## config.mk

```make
export PLATFORM = asap7
export DESIGN_NAME = pipe_hazard_ctrl
export DESIGN_NICKNAME = d
export VERILOG_FILES = /design/src/rtl/pipe_hazard_ctrl.sv
export SDC_FILE = /design/constraint.sdc
export NUM_CORES = 1
export LEC_CHECK = 0
export ABC_AREA = 1
export BUFFER_PORTS_ARGS = -buffer_cell BUFx2_ASAP7_75t_R
export CAP_MARGIN = 20
export CORE_UTILIZATION = 55
export CORNER = TC
export DETAILED_ROUTE_END_ITERATION = 12
export GPL_ROUTABILITY_DRIVEN = 0
export PLACE_DENSITY = 0.84
export SETUP_SLACK_MARGIN = 20.0
export SYNTH_ARGS = -nofsm -noshare
export SYNTH_HDL_FRONTEND = slang
export SYNTH_SLANG_ARGS = --single-unit
```

## constraint.sdc

```tcl
# times in ps, capacitances in fF
create_clock -name clk -period 450 [get_ports clk]
set_clock_uncertainty 10 [all_clocks]
set_input_delay 112.5 -clock clk [delete_from_list [all_inputs] [get_ports clk]]
set_output_delay 112.5 -clock clk [all_outputs]
set_load 1 [all_outputs]
```

## src/rtl/pipe_hazard_ctrl.sv

```systemverilog
// pipe_hazard_ctrl
// Hazard controller for a five-stage pipeline. Bubble and flush outputs are
// derived combinationally from the hazard inputs and the current state. The
// state, the memory-wait counter and the stall-cycle counter are registered.
//
// A memory access that outstays TIMEOUT wait cycles latches a sticky error.
// That error freezes the whole pipe until reset.
//
// Ports
//   clk, rst                 clock, asynchronous active-high reset
//   reg_src1_D, reg_src2_D   source registers of the instruction in ID
//   reg_dest_E, mem_read_E   destination register / load flag of EX instruction
//   br_taken_E               taken branch or JALR resolved in EX
//   jal_D                    JAL decoded in ID
//   mem_req_M, mem_ready_M   data-memory request / completion in MEM
//   bubbleF..bubbleW         hold the corresponding stage register
//   flushD..flushW           load a NOP into the corresponding stage register
//   mem_timeout              sticky memory-timeout error
//   stall_cycles             free-running count of cycles with any bubble
//
// state    | meaning
// RUN      | normal operation, no outstanding memory wait
// MEM_WAIT | data memory has not completed; wait counter running
// ERROR    | memory wait exceeded TIMEOUT; pipe frozen until rst
module pipe_hazard_ctrl #(
    parameter int unsigned TIMEOUT = 255
) (
    input  logic        clk,
    input  logic        rst,
    input  logic [4:0]  reg_src1_D,
    input  logic [4:0]  reg_src2_D,
    input  logic [4:0]  reg_dest_E,
    input  logic        mem_read_E,
    input  logic        br_taken_E,
    input  logic        jal_D,
    input  logic        mem_req_M,
    input  logic        mem_ready_M,
    output logic        bubbleF,
    output logic        bubbleD,
    output logic        bubbleE,
    output logic        bubbleM,
    output logic        bubbleW,
    output logic        flushD,
    output logic        flushE,
    output logic        flushM,
    output logic        flushW,
    output logic        mem_timeout,
    output logic [31:0] stall_cycles
);

    typedef enum logic [1:0] {
        RUN      = 2'd0,
        MEM_WAIT = 2'd1,
        ERROR    = 2'd2
    } state_t;

    localparam logic [15:0] TIMEOUT_C = 16'(TIMEOUT);

    state_t      state_q, state_d;
    logic [15:0] wait_cnt_q, wait_cnt_d;
    logic [31:0] stall_cnt_q, stall_cnt_d;

    logic mem_stall;
    logic load_use;
    logic any_bubble;

    assign mem_stall = mem_req_M & ~mem_ready_M;
    // x0 is hard-wired to zero, so a load targeting it can never create a hazard.
    assign load_use  = mem_read_E & (reg_dest_E != 5'd0) &
                       ((reg_dest_E == reg_src1_D) | (reg_dest_E == reg_src2_D));

    // Next-state and wait counter
    always_comb begin
        state_d    = state_q;
        wait_cnt_d = wait_cnt_q;
        case (state_q)
            RUN: begin
                if (mem_stall) begin
                    state_d    = MEM_WAIT;
                    wait_cnt_d = 16'd1;
                end else begin
                    wait_cnt_d = 16'd0;
                end
            end
            MEM_WAIT: begin
                if (mem_ready_M) begin
                    state_d    = RUN;
                    wait_cnt_d = 16'd0;
                end else if (mem_stall) begin
                    // The counter already holds the number of wait cycles spent,
                    // including this one. If that has reached the limit, give up.
                    if (wait_cnt_q >= TIMEOUT_C) begin
                        state_d = ERROR;
                    end else begin
                        wait_cnt_d = wait_cnt_q + 16'd1;
                    end
                end
            end
            ERROR: begin
                state_d = ERROR;
            end
            default: begin
                state_d    = RUN;
                wait_cnt_d = 16'd0;
            end
        endcase
    end

    // Bubble/flush outputs, priority ERROR > mem_stall > branch > load-use > JAL
    always_comb begin
        bubbleF = 1'b0;
        bubbleD = 1'b0;
        bubbleE = 1'b0;
        bubbleM = 1'b0;
        bubbleW = 1'b0;
        flushD  = 1'b0;
        flushE  = 1'b0;
        flushM  = 1'b0;
        flushW  = 1'b0;
        if (rst) begin
            // Keep the pipe quiet while reset is held.
        end else if (state_q == ERROR) begin
            bubbleF = 1'b1;
            bubbleD = 1'b1;
            bubbleE = 1'b1;
            bubbleM = 1'b1;
            bubbleW = 1'b1;
        end else if (mem_stall) begin
            // Hold IF..MEM. WB drains, so inject a NOP there instead of re-retiring.
            bubbleF = 1'b1;
            bubbleD = 1'b1;
            bubbleE = 1'b1;
            bubbleM = 1'b1;
            flushW  = 1'b1;
        end else if (br_taken_E) begin
            flushD = 1'b1;
            flushE = 1'b1;
        end else if (load_use) begin
            bubbleF = 1'b1;
            bubbleD = 1'b1;
            flushE  = 1'b1;
        end else if (jal_D) begin
            flushD = 1'b1;
        end
    end

    assign any_bubble  = bubbleF | bubbleD | bubbleE | bubbleM | bubbleW;
    assign stall_cnt_d = stall_cnt_q + {31'd0, any_bubble};

    always_ff @(posedge clk or posedge rst) begin
        if (rst) begin
            state_q     <= RUN;
            wait_cnt_q  <= 16'd0;
            stall_cnt_q <= 32'd0;
        end else begin
            state_q     <= state_d;
            wait_cnt_q  <= wait_cnt_d;
            stall_cnt_q <= stall_cnt_d;
        end
    end

    assign mem_timeout  = (state_q == ERROR);
    assign stall_cycles = stall_cnt_q;

endmodule

```

**Word-level counts from Yosys, hierarchy flattened**

Index checks and enable logic that the tools add are counted.

- RAM bits: 0
- Memories: 0
- Logic and storage cells: 59
- Bits in latches: 0
- Bits of input ports: 22
- Bits in registers: 50
- ROM bits: 0

- Mux-type cells: 32
- Shifts and indexed selects: 0
- $add $sub $neg: 2
- Multiply operators: 0
- Div/mod/pow operators: 0
- Order comparisons: 1
- Reduce and logical (&&, ||, !) cells: 4
- Bitwise gates (word level): 9
- Eq/ne operators: 8

Operators by type and width:

| kind | number |
|---|---|
| 16-bit two-way mux | 3 |
| 16-bit one-hot mux with 3 select lines | 1 |
| 32-bit by 1-bit adder with 32-bit output | 1 |
| 1-bit two-way mux | 23 |
| 16-bit by 1-bit adder with 16-bit output, second input constant | 1 |
| 16-bit by 8-bit greater-or-equal comparator with 1-bit output, second input constant | 1 |
| 5-bit == test | 2 |
| 3-bit inequality test, second input constant | 3 |
| 2-bit two-way mux | 4 |
| 2-bit one-hot mux with 3 select lines | 1 |
| 3-bit AND reduction | 2 |
| 5-bit nonzero test | 1 |
| 1-bit OR | 4 |
| 1-bit AND | 3 |
| 2-bit by 1-bit == test with 1-bit output, second input constant | 1 |
| 2-bit == test, second input constant | 1 |
| 2-bit zero test | 1 |
| 2-bit inequality test, second input constant | 1 |
| 1-bit NOT | 2 |

**Logic depth before layout (Yosys ltp)**

Gate-level depths: netlist of run 1.

- Word-level depth: 12
- Mapped depth: 11
- Gate-level depth less buffers: 11

**Worst setup path after synthesis of run 1**

OpenSTA, ideal clock, no wires.

- Path type: input to output
- From: input rst
- To: output flushW
- Data required time: 327.5 ps
- Arrival time: 315.5 ps
- Path slack: 12.0 ps
- Path buffers: 0
- Cell stages on the path: 2
- Cell sequence: INVx1 AND3x1

- Word-level cells in the longest chain between the ends: 1

RTL lines:

| item | RTL line | RTL |
|---|---|---|
| start, declared | 29 | `input logic rst,` |
| 1-bit two-way mux | 120 | `if (rst) begin` |
| end, declared | 46 | `output logic flushW,` |

No other way between the ends.

**Worst setup path after layout of run 1**

- From: input reg_dest_E[1]
- To: output flushD

- Word-level cells in the longest chain between the ends: 8

RTL lines:

| item | RTL line | RTL |
|---|---|---|
| start, declared | 32 | `input logic [4:0] reg_dest_E,` |
| 5-bit == test / 5-bit nonzero test (equally long branches) | 70, 69 |  |
| 1-bit OR / 1-bit AND (equally long branches) | 70, 69 |  |
| 1-bit AND (*) | 69 | `assign load_use = mem_read_E & (reg_dest_E != 5'd0) &` |
| 1-bit two-way mux (*) | 138 | `end else if (load_use) begin` |
| 1-bit two-way mux (*) | 135 | `end else if (br_taken_E) begin` |
| 1-bit two-way mux (*) | 128 | `end else if (mem_stall) begin` |
| 1-bit two-way mux (*) | 122 | `end else if (state_q == ERROR) begin` |
| 1-bit two-way mux (*) | 120 |  |
| end, declared | 43 | `output logic flushD,` |

Mark *: on every way between the ends. The rest lies on a longest branch, timed or not.

==> impl_results.rst, run 1 <==
.. list-table::
   :header-rows: 1

   * - Metric
     - Value
   * - Run status
     - complete, no violations
   * - Maximum achievable frequency
     - 2500 MHz
   * - Total wirelength of the detailed-routed design
     - 859 um
   * - Number of buffers inserted to repair setup after CTS
     - 0
   * - Number of cells after detailed placement
     - 515
   * - Commonest non-fill, non-tap cell in the layout
     - BUFx2_ASAP7_75t_R
   * - # setup viols final
     - 0
   * - Number of synthesis warnings
     - 1
   * - Share of synthesized area occupied by flip-flops and latches
     - 40.0%
   * - Remaining antenna violation count after routing
     - 0
   * - Crit path arrival time
     - 277 ps
   * - Die Span Y
     - 11.3 um
   * - Wirelength per Cell
     - 1.64 um
   * - Total global routing track utilization
     - 8.72%
   * - Internal portion of total power
     - 172 uW
   * - Number of optimization iterations in the first detailed-route pass
     - 2
   * - Mapped Avg Cell Area
     - 0.140 um^2
   * - Most frequent cells in the layout
     - BUFx2_ASAP7_75t_R (67), INVx1_ASAP7_75t_R (58), DFFASRHQNx1_ASAP7_75t_R (50), TIEHIx1_ASAP7_75t_R (50), AND3x1_ASAP7_75t_R (32)
   * - Core Area
     - 84.8 um^2
   * - Max rail drop VDD
     - 2.39 mV
   * - TritonCTS buffer count
     - 5
   * - Kind of launch point of the worst setup path
     - input pin
   * - Setup Total Neg Slack
     - 0 ps
   * - Post-synth top flop
     - DFFASRHQNx1_ASAP7_75t_R
   * - Source-to-sink clock delay at the later pin of the worst-skew pair
     - 59 ps
   * - Max Transition Viols Final
     - 0
   * - Ratio of cells with drive above 1 in the final layout
     - 30.1%
   * - Total half-perimeter wirelength after legalization and detailed placement
     - 701 um
   * - Wire length on M3
     - 402 um
   * - Share of the clock period used by the worst path
     - 88.8%
   * - Number of design rule violations left after detail routing
     - 0
   * - Area of the mapped netlist
     - 47.3 um^2
   * - Number of global-route vias before repair
     - 3037
   * - Sort of element at the end of the critical path
     - output pin
   * - Relative slew slack
     - 50.0%
   * - Cells after Synth
     - 338
   * - Cell type contributing the most total cell area after synthesis
     - DFFASRHQNx1_ASAP7_75t_R
   * - Area fraction of the dominant cell type after synthesis
     - 40.0%
   * - Min Clock Period, post-route
     - 400 ps
   * - Top cells by area in the synthesized netlist
     - DFFASRHQNx1_ASAP7_75t_R (40%), XOR2x2_ASAP7_75t_R (10%), AND3x1_ASAP7_75t_R (5.9%), NOR2x1_ASAP7_75t_R (5.7%), INVx1_ASAP7_75t_R (5.5%)
   * - Routed length on M2
     - 309 um
   * - Hold Violations, Final
     - 0
   * - Number of inserted filler cells in the final layout
     - 468
   * - Critical path type
     - input pin to output pin
   * - Sink count of the clock tree
     - 50
   * - Routed length on M4
     - 114 um
   * - Number of gates given a new drive strength after cts
     - 0
   * - Worst hold path class
     - flop to flop
   * - Full die area
     - 127 um^2
   * - Total Nets Final
     - 476
   * - CTS tree
     - done
   * - # H-tree levels
     - 2
   * - Pin slew with the least headroom to its limit
     - 160 ps
   * - Starting density of the core
     - 55.8%
   * - P_sw
     - 126 uW
   * - Leak pwr
     - 0.0409 uW
   * - Biggest fanout along the worst timing path
     - 4
   * - Antenna diode instance count
     - 0
   * - Clock share of power
     - 21.1%
   * - Fin cells
     - 523
   * - Total power per unit cell area
     - 5280 nW/um^2
   * - Number of max-cap violations
     - 0
   * - Detailed-route via count
     - 3267
   * - Count of state elements after synthesis
     - 50
   * - Number of vias per cell
     - 6.25
   * - Worst path required time
     - 328 ps
   * - Die width
     - 11.3 um
   * - Row Count
     - 34
   * - Switching share of power
     - 42.2%
   * - Combinational group share of total power
     - 39.0%
   * - Clock Root Buffer
     - BUFx2_ASAP7_75t_R
   * - Initial detailed-routing violation count
     - 43
   * - Synth async-reset ratio
     - 100%
   * - First-pass GRT wire length
     - 1410 um
   * - Sequential share of power
     - 39.9%
   * - Post-synthesis cell type count
     - 29
   * - Clock Pin Slew Worst Setup and Hold Paths
     - 47 ps
   * - Largest net degree at the start of global routing
     - 51
   * - Overflow after GRT
     - 0
   * - Post-CTS Hold Buffers
     - 0
   * - Growth of design area from synthesis to finish
     - 19.4%
   * - Clock Tree Buf Depth
     - 2
   * - Number of buffers inserted by port buffering
     - 62
   * - Top-level I/O count
     - 64
   * - Unrepaired setup endpoints after global routing
     - false
routing by layer:
metal / track usage [%] / vias up / part of all wire [%]
M1: - / 1245 / -
M2: 20.5 / 1750 / 36
M3: 16.6 / 230 / 47
M4: 3.42 / 40 / 13
M5: 2.48 / 2 / 3.7
M6: 0 / 0 / 0
M7: 0 / - / 0
stage by stage:
stage	power (uW)	instance area, um^2	hold WS (ps)	setup WS, ps	utilization (%)
after floorplan	215	49.5	44.9	51.5	-
after global placement	238	55.8	46.8	41.1	65.8
after detailed placement	239	55.8	47.4	35.8	65.8
after CTS	301	56.5	45.1	50.3	66.6
after global routing	310	56.5	47.9	39.5	66.6
final	298	56.5	44.3	50.3	66.6
path summary, 6_finish.rpt:
check / start / to / slack (ps) / cells after the start
worst min-delay path: wait_cnt_q[4] / wait_cnt_q[4] / 44 / 1
min in group asynchronous: rst / state_q[0] / 92 / 3
worst max register to register: wait_cnt_q[0] / wait_cnt_q[6] / 59 / 11
max in group asynchronous: rst / stall_cycles[4] / 291 / 3
worst max-delay path: reg_dest_E[1] / flushD / 50 / 8
worst min register to register: wait_cnt_q[4] / wait_cnt_q[4] / 44 / 1
sequential cells by signal, indices dropped and copies added (netlist names):
name,cells
stall_cycles,32
wait_cnt_q,16
state_q,2
final cells by class:
type	count	area, um^2	area share [%]
Sequential cell	50	19.0	33.5
Inverter	61	2.71	4.80
Tie cell	51	2.23	3.95
Clock inverter	2	0.146	0.258
Timing Repair Buffer	65	4.78	8.46
Multi-Input combinational cell	220	25.2	44.5
Tap cell	68	1.98	3.51
Clock buffer	6	0.539	0.955
Yosys cell counts (3+ instances only):
library cell	count
XNOR2x2_ASAP7_75t_R	6
AO21x1_ASAP7_75t_R	7
NOR3x1_ASAP7_75t_R	6
NOR2x2_ASAP7_75t_R	4
INVx1_ASAP7_75t_R	59
XOR2x1_ASAP7_75t_R	6
AND2x2_ASAP7_75t_R	15
AND4x1_ASAP7_75t_R	14
DFFASRHQNx1_ASAP7_75t_R	50
NAND3x1_ASAP7_75t_R	9
OAI21x1_ASAP7_75t_R	13
AOI21x1_ASAP7_75t_R	5
NAND2x1_ASAP7_75t_R	25
AND3x1_ASAP7_75t_R	32
OR3x1_ASAP7_75t_R	3
AND5x1_ASAP7_75t_R	6
XOR2x2_ASAP7_75t_R	30
BUFx2_ASAP7_75t_R	4
NOR2x1_ASAP7_75t_R	31
power groups by stage:
stage	Clock [uW]	Combinational, uW	Sequential [uW]
after detailed placement	0	117	123
after global placement	0	116	122
final	62.9	116	119
after floorplan	0	95.6	119
after CTS	64.4	117	119
after global routing	66.8	123	120
critical path, stage by stage:
cell and delay (ps):
BUFx2_ASAP7_75t_R 22, XNOR2x2_ASAP7_75t_R 39, NAND3x1_ASAP7_75t_R 18, NOR2x1_ASAP7_75t_R 14, OAI21x1_ASAP7_75t_R 22, NAND2x1_ASAP7_75t_R 14
AOI21x1_ASAP7_75t_R 13, BUFx2_ASAP7_75t_R 21
cells by family after synthesis:
group / count (synthesis) / synth area share, %
AO/OA/AOI/OAI: 28 / 6.41
XOR/XNOR: 44 / 15.2
buffers and inverters: 66 / 6.62
flip-flops: 50 / 40.0
other: 2 / 0.185
AND/OR/NAND/NOR: 148 / 31.6
No activity file was read; power rests on OpenSTA's default activity.
==> run 2: changes to the inputs <==
Settings changed: PLACE_DENSITY 0.84 to default, PLACE_DENSITY_LB_ADDON from default to 0.15.
==> run 2 against run 1 <==
Final cell count unchanged. Count of clock-buffer cells in the layout is the same. Via count hardly changed. Global-route usage up 0.20 points. Largest power group unchanged.
==> impl_results.rst, run 2 (same netlist as run 1, synthesis figures left out) <==
.. list-table::
   :header-rows: 1

   * - Metric
     - Value
   * - Number of max-cap violations
     - 0 (unchanged)
   * - Total wirelength of the detailed-routed design
     - 870 um (was 859 um)
   * - CTS tree
     - done (unchanged)
   * - Commonest non-fill, non-tap cell in the layout
     - BUFx2_ASAP7_75t_R (unchanged)
   * - Largest incremental delay on the critical path
     - 39 ps (about the same)
   * - Cell-by-cell trace of the critical path
     - BUFx2, XNOR2x2, NAND3x1, NOR2x1, OAI21x1, NAND2x1, AOI21x1, BUFx2 (unchanged)
   * - Critical path type
     - input pin to output pin (unchanged)
   * - Cell repeated most along the worst path
     - BUFx2_ASAP7_75t_R (unchanged)
   * - Source-to-sink clock delay at the later pin of the worst-skew pair
     - 60 ps (was 59 ps)
   * - Full die area
     - 127 um^2 (unchanged)
   * - Antenna diode instance count
     - 0 (unchanged)
   * - Number of vias per cell
     - 6.25 (about the same)
   * - Wirelength per Cell
     - 1.66 um (was 1.64 um)
   * - Worst hold path class
     - flop to flop (unchanged)
   * - Detailed-route via count
     - 3268 (was 3267)
   * - First-pass GRT wire length
     - 1460 um (was 1410 um)
   * - Initial detailed-routing violation count
     - 36 (was 43)
   * - Register Area
     - 19.0 um^2 (unchanged)
   * - Remaining antenna violation count after routing
     - 0 (unchanged)
   * - Overflow after GRT
     - 0 (unchanged)
   * - Number of flip-flops in the largest register
     - 32 (unchanged)
   * - Max Transition Viols Final
     - 0 (unchanged)
   * - Row Count
     - 34 (unchanged)
   * - Leak pwr
     - 0.0407 uW (was 0.0409 uW)
   * - Ratio of cells with drive above 1 in the final layout
     - 30.1% (unchanged)
   * - Core Area
     - 84.8 um^2 (unchanged)
   * - Starting density of the core
     - 55.8% (unchanged)
   * - Die width
     - 11.3 um (unchanged)
   * - # setup viols final
     - 0 (unchanged)
   * - Number of buffers inserted by port buffering
     - 62 (unchanged)
   * - Unrepaired setup endpoints after global routing
     - false (unchanged)
   * - Number of gates given a new drive strength after cts
     - 0 (unchanged)
   * - Total Nets Final
     - 476 (unchanged)
   * - Run status
     - complete, no violations (unchanged)
   * - TritonCTS buffer count
     - 5 (unchanged)
   * - Sort of element at the end of the critical path
     - output pin (unchanged)
   * - Setup Total Neg Slack
     - 0 ps (unchanged)
   * - Biggest fanout along the worst timing path
     - 4 (unchanged)
   * - Number of design rule violations left after detail routing
     - 0 (unchanged)
   * - Number of buffers inserted to repair setup after CTS
     - 0 (unchanged)
   * - Number of inserted filler cells in the final layout
     - 494 (was 468)
   * - Most frequent cells in the layout
     - BUFx2_ASAP7_75t_R (68), INVx1_ASAP7_75t_R (58), DFFASRHQNx1_ASAP7_75t_R (50), TIEHIx1_ASAP7_75t_R (50), AND3x1_ASAP7_75t_R (32) (was BUFx2_ASAP7_75t_R (67), INVx1_ASAP7_75t_R (58), DFFASRHQNx1_ASAP7_75t_R (50), TIEHIx1_ASAP7_75t_R (50), AND3x1_ASAP7_75t_R (32))
   * - Die Span Y
     - 11.3 um (unchanged)
   * - Post-CTS Hold Buffers
     - 0 (unchanged)
   * - Top-level I/O count
     - 64 (unchanged)
   * - Max rail drop VDD
     - 1.59 mV (was 2.39 mV)
   * - Worst path required time
     - 328 ps (about the same)
   * - Final worst setup slack
     - 51.2 ps (was 50.3 ps)
   * - Clock Tree Buf Depth
     - 2 (unchanged)
   * - Clock Root Buffer
     - BUFx2_ASAP7_75t_R (unchanged)
   * - Share of the clock period used by the worst path
     - 88.6% (was 88.8%)
   * - Area occupied by multi-input gates
     - 25.2 um^2 (unchanged)
   * - Crit path arrival time
     - 276 ps (was 277 ps)
   * - Crit-path leading delay family
     - simple AND/OR/NAND/NOR gates (unchanged)
   * - Largest net degree at the start of global routing
     - 37 (was 51)
   * - Count of buffer and inverter cells on the critical path
     - 2 (unchanged)
   * - Number of global-route vias before repair
     - 3138 (was 3037)
   * - Relative slew slack
     - 67.0% (was 50.0%)
   * - Sink count of the clock tree
     - 50 (unchanged)
   * - Pin slew with the least headroom to its limit
     - 106 ps (was 160 ps)
   * - Total power per unit cell area
     - 5210 nW/um^2 (was 5280 nW/um^2)
   * - Number of optimization iterations in the first detailed-route pass
     - 4 (was 2)
   * - Min Clock Period, post-route
     - 399 ps (was 400 ps)
   * - Crit-path slowest cell
     - XNOR2x2_ASAP7_75t_R (unchanged)
   * - Maximum achievable frequency
     - 2510 MHz (was 2500 MHz)
   * - Hold Violations, Final
     - 0 (unchanged)
   * - # H-tree levels
     - 2 (unchanged)
   * - Total half-perimeter wirelength after legalization and detailed placement
     - 719 um (was 701 um)
   * - Post-placement worst setup slack
     - 38.8 ps (was 35.8 ps)
   * - Clock Pin Slew Worst Setup and Hold Paths
     - 44 ps (was 47 ps)
   * - Total global routing track utilization
     - 8.92% (was 8.72%)
   * - Growth of design area from synthesis to finish
     - 19.2% (was 19.4%)
   * - Kind of launch point of the worst setup path
     - input pin (unchanged)
-- run 2: final cells by class --
type / instances / share of cell area, %
clock inverter: 2 / 0.284
timing repair buffer: 65 / 8.48
tie: 51 / 3.95
tap: 68 / 3.52
sequential: 50 / 33.6
clock buffer: 6 / 0.775
inverter: 61 / 4.81
multi-input combinational: 220 / 44.6
-- run 2: routing by layer --
layer / up-vias / GRT usage, % / wire length, um
M7: - / 0 / 0
M3: 201 / 17.7 / 419
M5: 0 / 2.25 / 30
M4: 41 / 2.94 / 83
M2: 1784 / 20.9 / 336
M1: 1242 / - / -
M6: 0 / 0 / 0
-- run 2: final timing paths --
check | slack (ps) | startpoint | endpoint | depth (start not counted)
max | 51 | reg_dest_E[1] | flushD | 8
min | 45 | wait_cnt_q[4] | wait_cnt_q[4] | 1
max reg2reg | 62 | wait_cnt_q[0] | wait_cnt_q[5] | 11
min reg2reg | 45 | wait_cnt_q[4] | wait_cnt_q[4] | 1
max in group asynchronous | 272 | rst | wait_cnt_q[3] | 3
min in group asynchronous | 56 | rst | stall_cycles[8] | 2
-- run 2: through the flow --
| stage | std cells | hold slack, ps | util (%) | area [um^2] | total power (uW) |
|---|---|---|---|---|---|
| 5_1_grt | 523 | 48.2 | 66.5 | 56.4 | 306 |
| 3_5_place_dp | 515 | 48.1 | 65.8 | 55.8 | 239 |
| 6_report | 523 | 45.1 | 66.5 | 56.4 | 294 |
| 2_1_floorplan | 387 | 44.9 | - | 49.5 | 215 |
| 3_3_place_gp | 515 | 46.7 | 65.8 | 55.8 | 238 |
| 4_1_cts | 523 | 45.7 | 66.5 | 56.4 | 295 |
-- run 2: power breakdown --
part	switching [uW]	internal [uW]
registers	14.8	105
logic	69.2	47.0
clock network	42.4	15.6
total	126	167
==> run 3: changes to the inputs <==
Settings changed: REMOVE_ABC_BUFFERS from default to 1.
==> run 3 against run 2 <==
Die area unchanged. Hold slack better by 0.57 ps. Fmax is 0.13% lower. Via count decreased by 1.8%. Sequential share of layout area is 0.052 points lower. Final cell count did not move. Global-route usage shrank 0.25 points. Critical path depth stayed put. Critical path type unchanged. Critical endpoint unchanged.
==> impl_results.rst, run 3 (same netlist as run 1, synthesis figures left out) <==
.. list-table::
   :header-rows: 1

   * - Metric
     - Value
   * - Total power per unit cell area
     - 5280 nW/um^2 (was 5210 nW/um^2)
   * - Number of design rule violations left after detail routing
     - 0 (unchanged)
   * - Number of cells after detailed placement
     - 515 (unchanged)
   * - First-pass GRT wire length
     - 1420 um (was 1460 um)
   * - Top-level I/O count
     - 64 (unchanged)
   * - Worst path required time
     - 328 ps (about the same)
   * - Die width
     - 11.3 um (unchanged)
   * - Clock Tree Buf Depth
     - 2 (unchanged)
   * - Growth of design area from synthesis to finish
     - 19.4% (was 19.2%)
   * - Hold Violations, Final
     - 0 (unchanged)
   * - Clock Pin Slew Worst Setup and Hold Paths
     - 48 ps (was 44 ps)
   * - Kind of launch point of the worst setup path
     - input pin (unchanged)
   * - Detailed-route via count
     - 3208 (was 3268)
   * - Routed length on M4
     - 106 um (was 83 um)
   * - Most frequent cells in the layout
     - BUFx2_ASAP7_75t_R (67), INVx1_ASAP7_75t_R (58), DFFASRHQNx1_ASAP7_75t_R (50), TIEHIx1_ASAP7_75t_R (50), AND3x1_ASAP7_75t_R (32) (was BUFx2_ASAP7_75t_R (68), INVx1_ASAP7_75t_R (58), DFFASRHQNx1_ASAP7_75t_R (50), TIEHIx1_ASAP7_75t_R (50), AND3x1_ASAP7_75t_R (32))
   * - Overflow after GRT
     - 0 (unchanged)
   * - TritonCTS buffer count
     - 5 (unchanged)
   * - Number of max-cap violations
     - 0 (unchanged)
   * - Total global routing track utilization
     - 8.67% (was 8.92%)
   * - Antenna diode instance count
     - 0 (unchanged)
   * - Leak pwr
     - 0.0409 uW (was 0.0407 uW)
   * - Crit path arrival time
     - 277 ps (was 276 ps)
   * - Row Count
     - 34 (unchanged)
   * - Sink count of the clock tree
     - 50 (unchanged)
   * - # setup viols final
     - 0 (unchanged)
   * - Switching share of power
     - 42.2% (was 43.1%)
   * - Max layer used
     - M5 (unchanged)
   * - Area occupied by multi-input gates
     - 25.2 um^2 (unchanged)
   * - Commonest non-fill, non-tap cell in the layout
     - BUFx2_ASAP7_75t_R (unchanged)
   * - Final worst setup slack
     - 50.7 ps (was 51.2 ps)
   * - Number of optimization iterations in the first detailed-route pass
     - 5 (was 4)
   * - Wirelength per Cell
     - 1.59 um (was 1.66 um)
   * - P_sw
     - 126 uW (about the same)
   * - Sort of element at the end of the critical path
     - output pin (unchanged)
   * - Number of buffers inserted by port buffering
     - 62 (unchanged)
   * - Fin cells
     - 523 (unchanged)
   * - Max Transition Viols Final
     - 0 (unchanged)
   * - Ratio of cells with drive above 1 in the final layout
     - 30.1% (unchanged)
   * - Clock Root Buffer
     - BUFx2_ASAP7_75t_R (unchanged)
   * - Clock share of power
     - 21.3% (was 19.8%)
   * - Post-placement worst setup slack
     - 36.8 ps (was 38.8 ps)
   * - Full die area
     - 127 um^2 (unchanged)
   * - Total Nets Final
     - 476 (unchanged)
   * - Internal portion of total power
     - 172 uW (was 167 uW)
   * - Number of gates given a new drive strength after cts
     - 0 (unchanged)
   * - Setup Total Neg Slack
     - 0 ps (unchanged)
   * - Total half-perimeter wirelength after legalization and detailed placement
     - 684 um (was 719 um)
   * - Number of flip-flops in the largest register
     - 32 (unchanged)
   * - Routed length on M2
     - 311 um (was 336 um)
   * - Relative slew slack
     - 66.0% (was 67.0%)
   * - Number of global-route vias before repair
     - 3116 (was 3138)
   * - Utilization after layout
     - 66.6% (was 66.5%)
   * - CTS tree
     - done (unchanged)
   * - Worst hold path class
     - flop to flop (unchanged)
   * - Total wirelength of the detailed-routed design
     - 834 um (was 870 um)
   * - Sequential share of power
     - 40.0% (was 40.7%)
   * - Slack of the worst reg-to-reg path
     - 65 ps (was 62 ps)
   * - Combinational group share of total power
     - 38.7% (was 39.6%)
   * - # H-tree levels
     - 2 (unchanged)
   * - Pin slew with the least headroom to its limit
     - 109 ps (was 106 ps)
   * - Register Area
     - 19.0 um^2 (unchanged)
   * - Largest net degree at the start of global routing
     - 37 (unchanged)
   * - Maximum achievable frequency
     - 2500 MHz (was 2510 MHz)
   * - Source-to-sink clock delay at the later pin of the worst-skew pair
     - 60 ps (about the same)
   * - Number of vias per cell
     - 6.13 (was 6.25)
   * - Unrepaired setup endpoints after global routing
     - false (unchanged)
   * - Starting density of the core
     - 55.8% (unchanged)
   * - Critical path type
     - input pin to output pin (unchanged)
   * - Remaining antenna violation count after routing
     - 0 (unchanged)
   * - Die Span Y
     - 11.3 um (unchanged)
   * - Min Clock Period, post-route
     - 399 ps (about the same)
   * - Initial detailed-routing violation count
     - 76 (was 36)
   * - Number of buffers inserted to repair setup after CTS
     - 0 (unchanged)
   * - Share of the clock period used by the worst path
     - 88.7% (was 88.6%)
   * - Run status
     - complete, no violations (unchanged)
   * - Core Area
     - 84.8 um^2 (unchanged)
   * - Number of inserted filler cells in the final layout
     - 488 (was 494)
   * - Post-CTS Hold Buffers
     - 0 (unchanged)
   * - Wire length on M3
     - 385 um (was 419 um)
   * - Max rail drop VDD
     - 1.88 mV (was 1.59 mV)
   * - Biggest fanout along the worst timing path
     - 4 (unchanged)
## run 3: cell types whose count changed in the layout (fill, tap and decap cells not counted)
cell,previous run,this run
BUFx2_ASAP7_75t_R,68,67
BUFx8_ASAP7_75t_R,0,1
INVx3_ASAP7_75t_R,1,2
INVx4_ASAP7_75t_R,1,0
## run 3: path summary, 6_finish.rpt
kind / from / endpoint / cells after the start
min: wait_cnt_q[4] / wait_cnt_q[4] / 1
max: reg_dest_E[1] / flushD / 8
max in group asynchronous: rst / stall_cycles[14] / 3
max reg2reg: wait_cnt_q[0] / wait_cnt_q[6] / 11
min in group asynchronous: rst / stall_cycles[0] / 2
min reg2reg: wait_cnt_q[4] / wait_cnt_q[4] / 1
## run 3: stage by stage
step	hold WS (ps)	area (um^2)	power (uW)
floorplan	44.9	49.0	211
global placement	46.7	55.8	238
detailed placement	47.8	55.8	239
CTS	45.6	56.5	300
global route	49.1	56.5	311
finish	45.7	56.5	298
## run 3: critical path, stage by stage
cell,delay (ps)
BUFx2_ASAP7_75t_R,22
XNOR2x2_ASAP7_75t_R,39
NAND3x1_ASAP7_75t_R,18
NOR2x1_ASAP7_75t_R,14
OAI21x1_ASAP7_75t_R,23
NAND2x1_ASAP7_75t_R,14
AOI21x1_ASAP7_75t_R,13
BUFx2_ASAP7_75t_R,20
## run 3: cell type report
type	count	share of cell area, %
multi-input combinational	220	44.5
sequential	50	33.5
tap	68	3.51
clock buffer	6	0.955
timing repair buffer	65	8.46
tie	51	3.95
clock inverter	2	0.258
inverter	61	4.80
## run 3: power by group through the flow
| stage | Sequential (uW) | Combinational (uW) | Clock, uW |
|---|---|---|---|
| finish | 119 | 115 | 63.6 |
| CTS | 119 | 116 | 64.4 |
| global placement | 123 | 116 | 0 |
| detailed placement | 123 | 116 | 0 |
| global route | 120 | 122 | 68.5 |
| floorplan | 122 | 89.2 | 0 |
## run 3: routing by layer
layer	vias up	global-route usage, %
M5	0	2.25
M2	1722	20.1
M6	0	0
M3	207	16.7
M4	38	3.71
M1	1241	-
M7	-	0
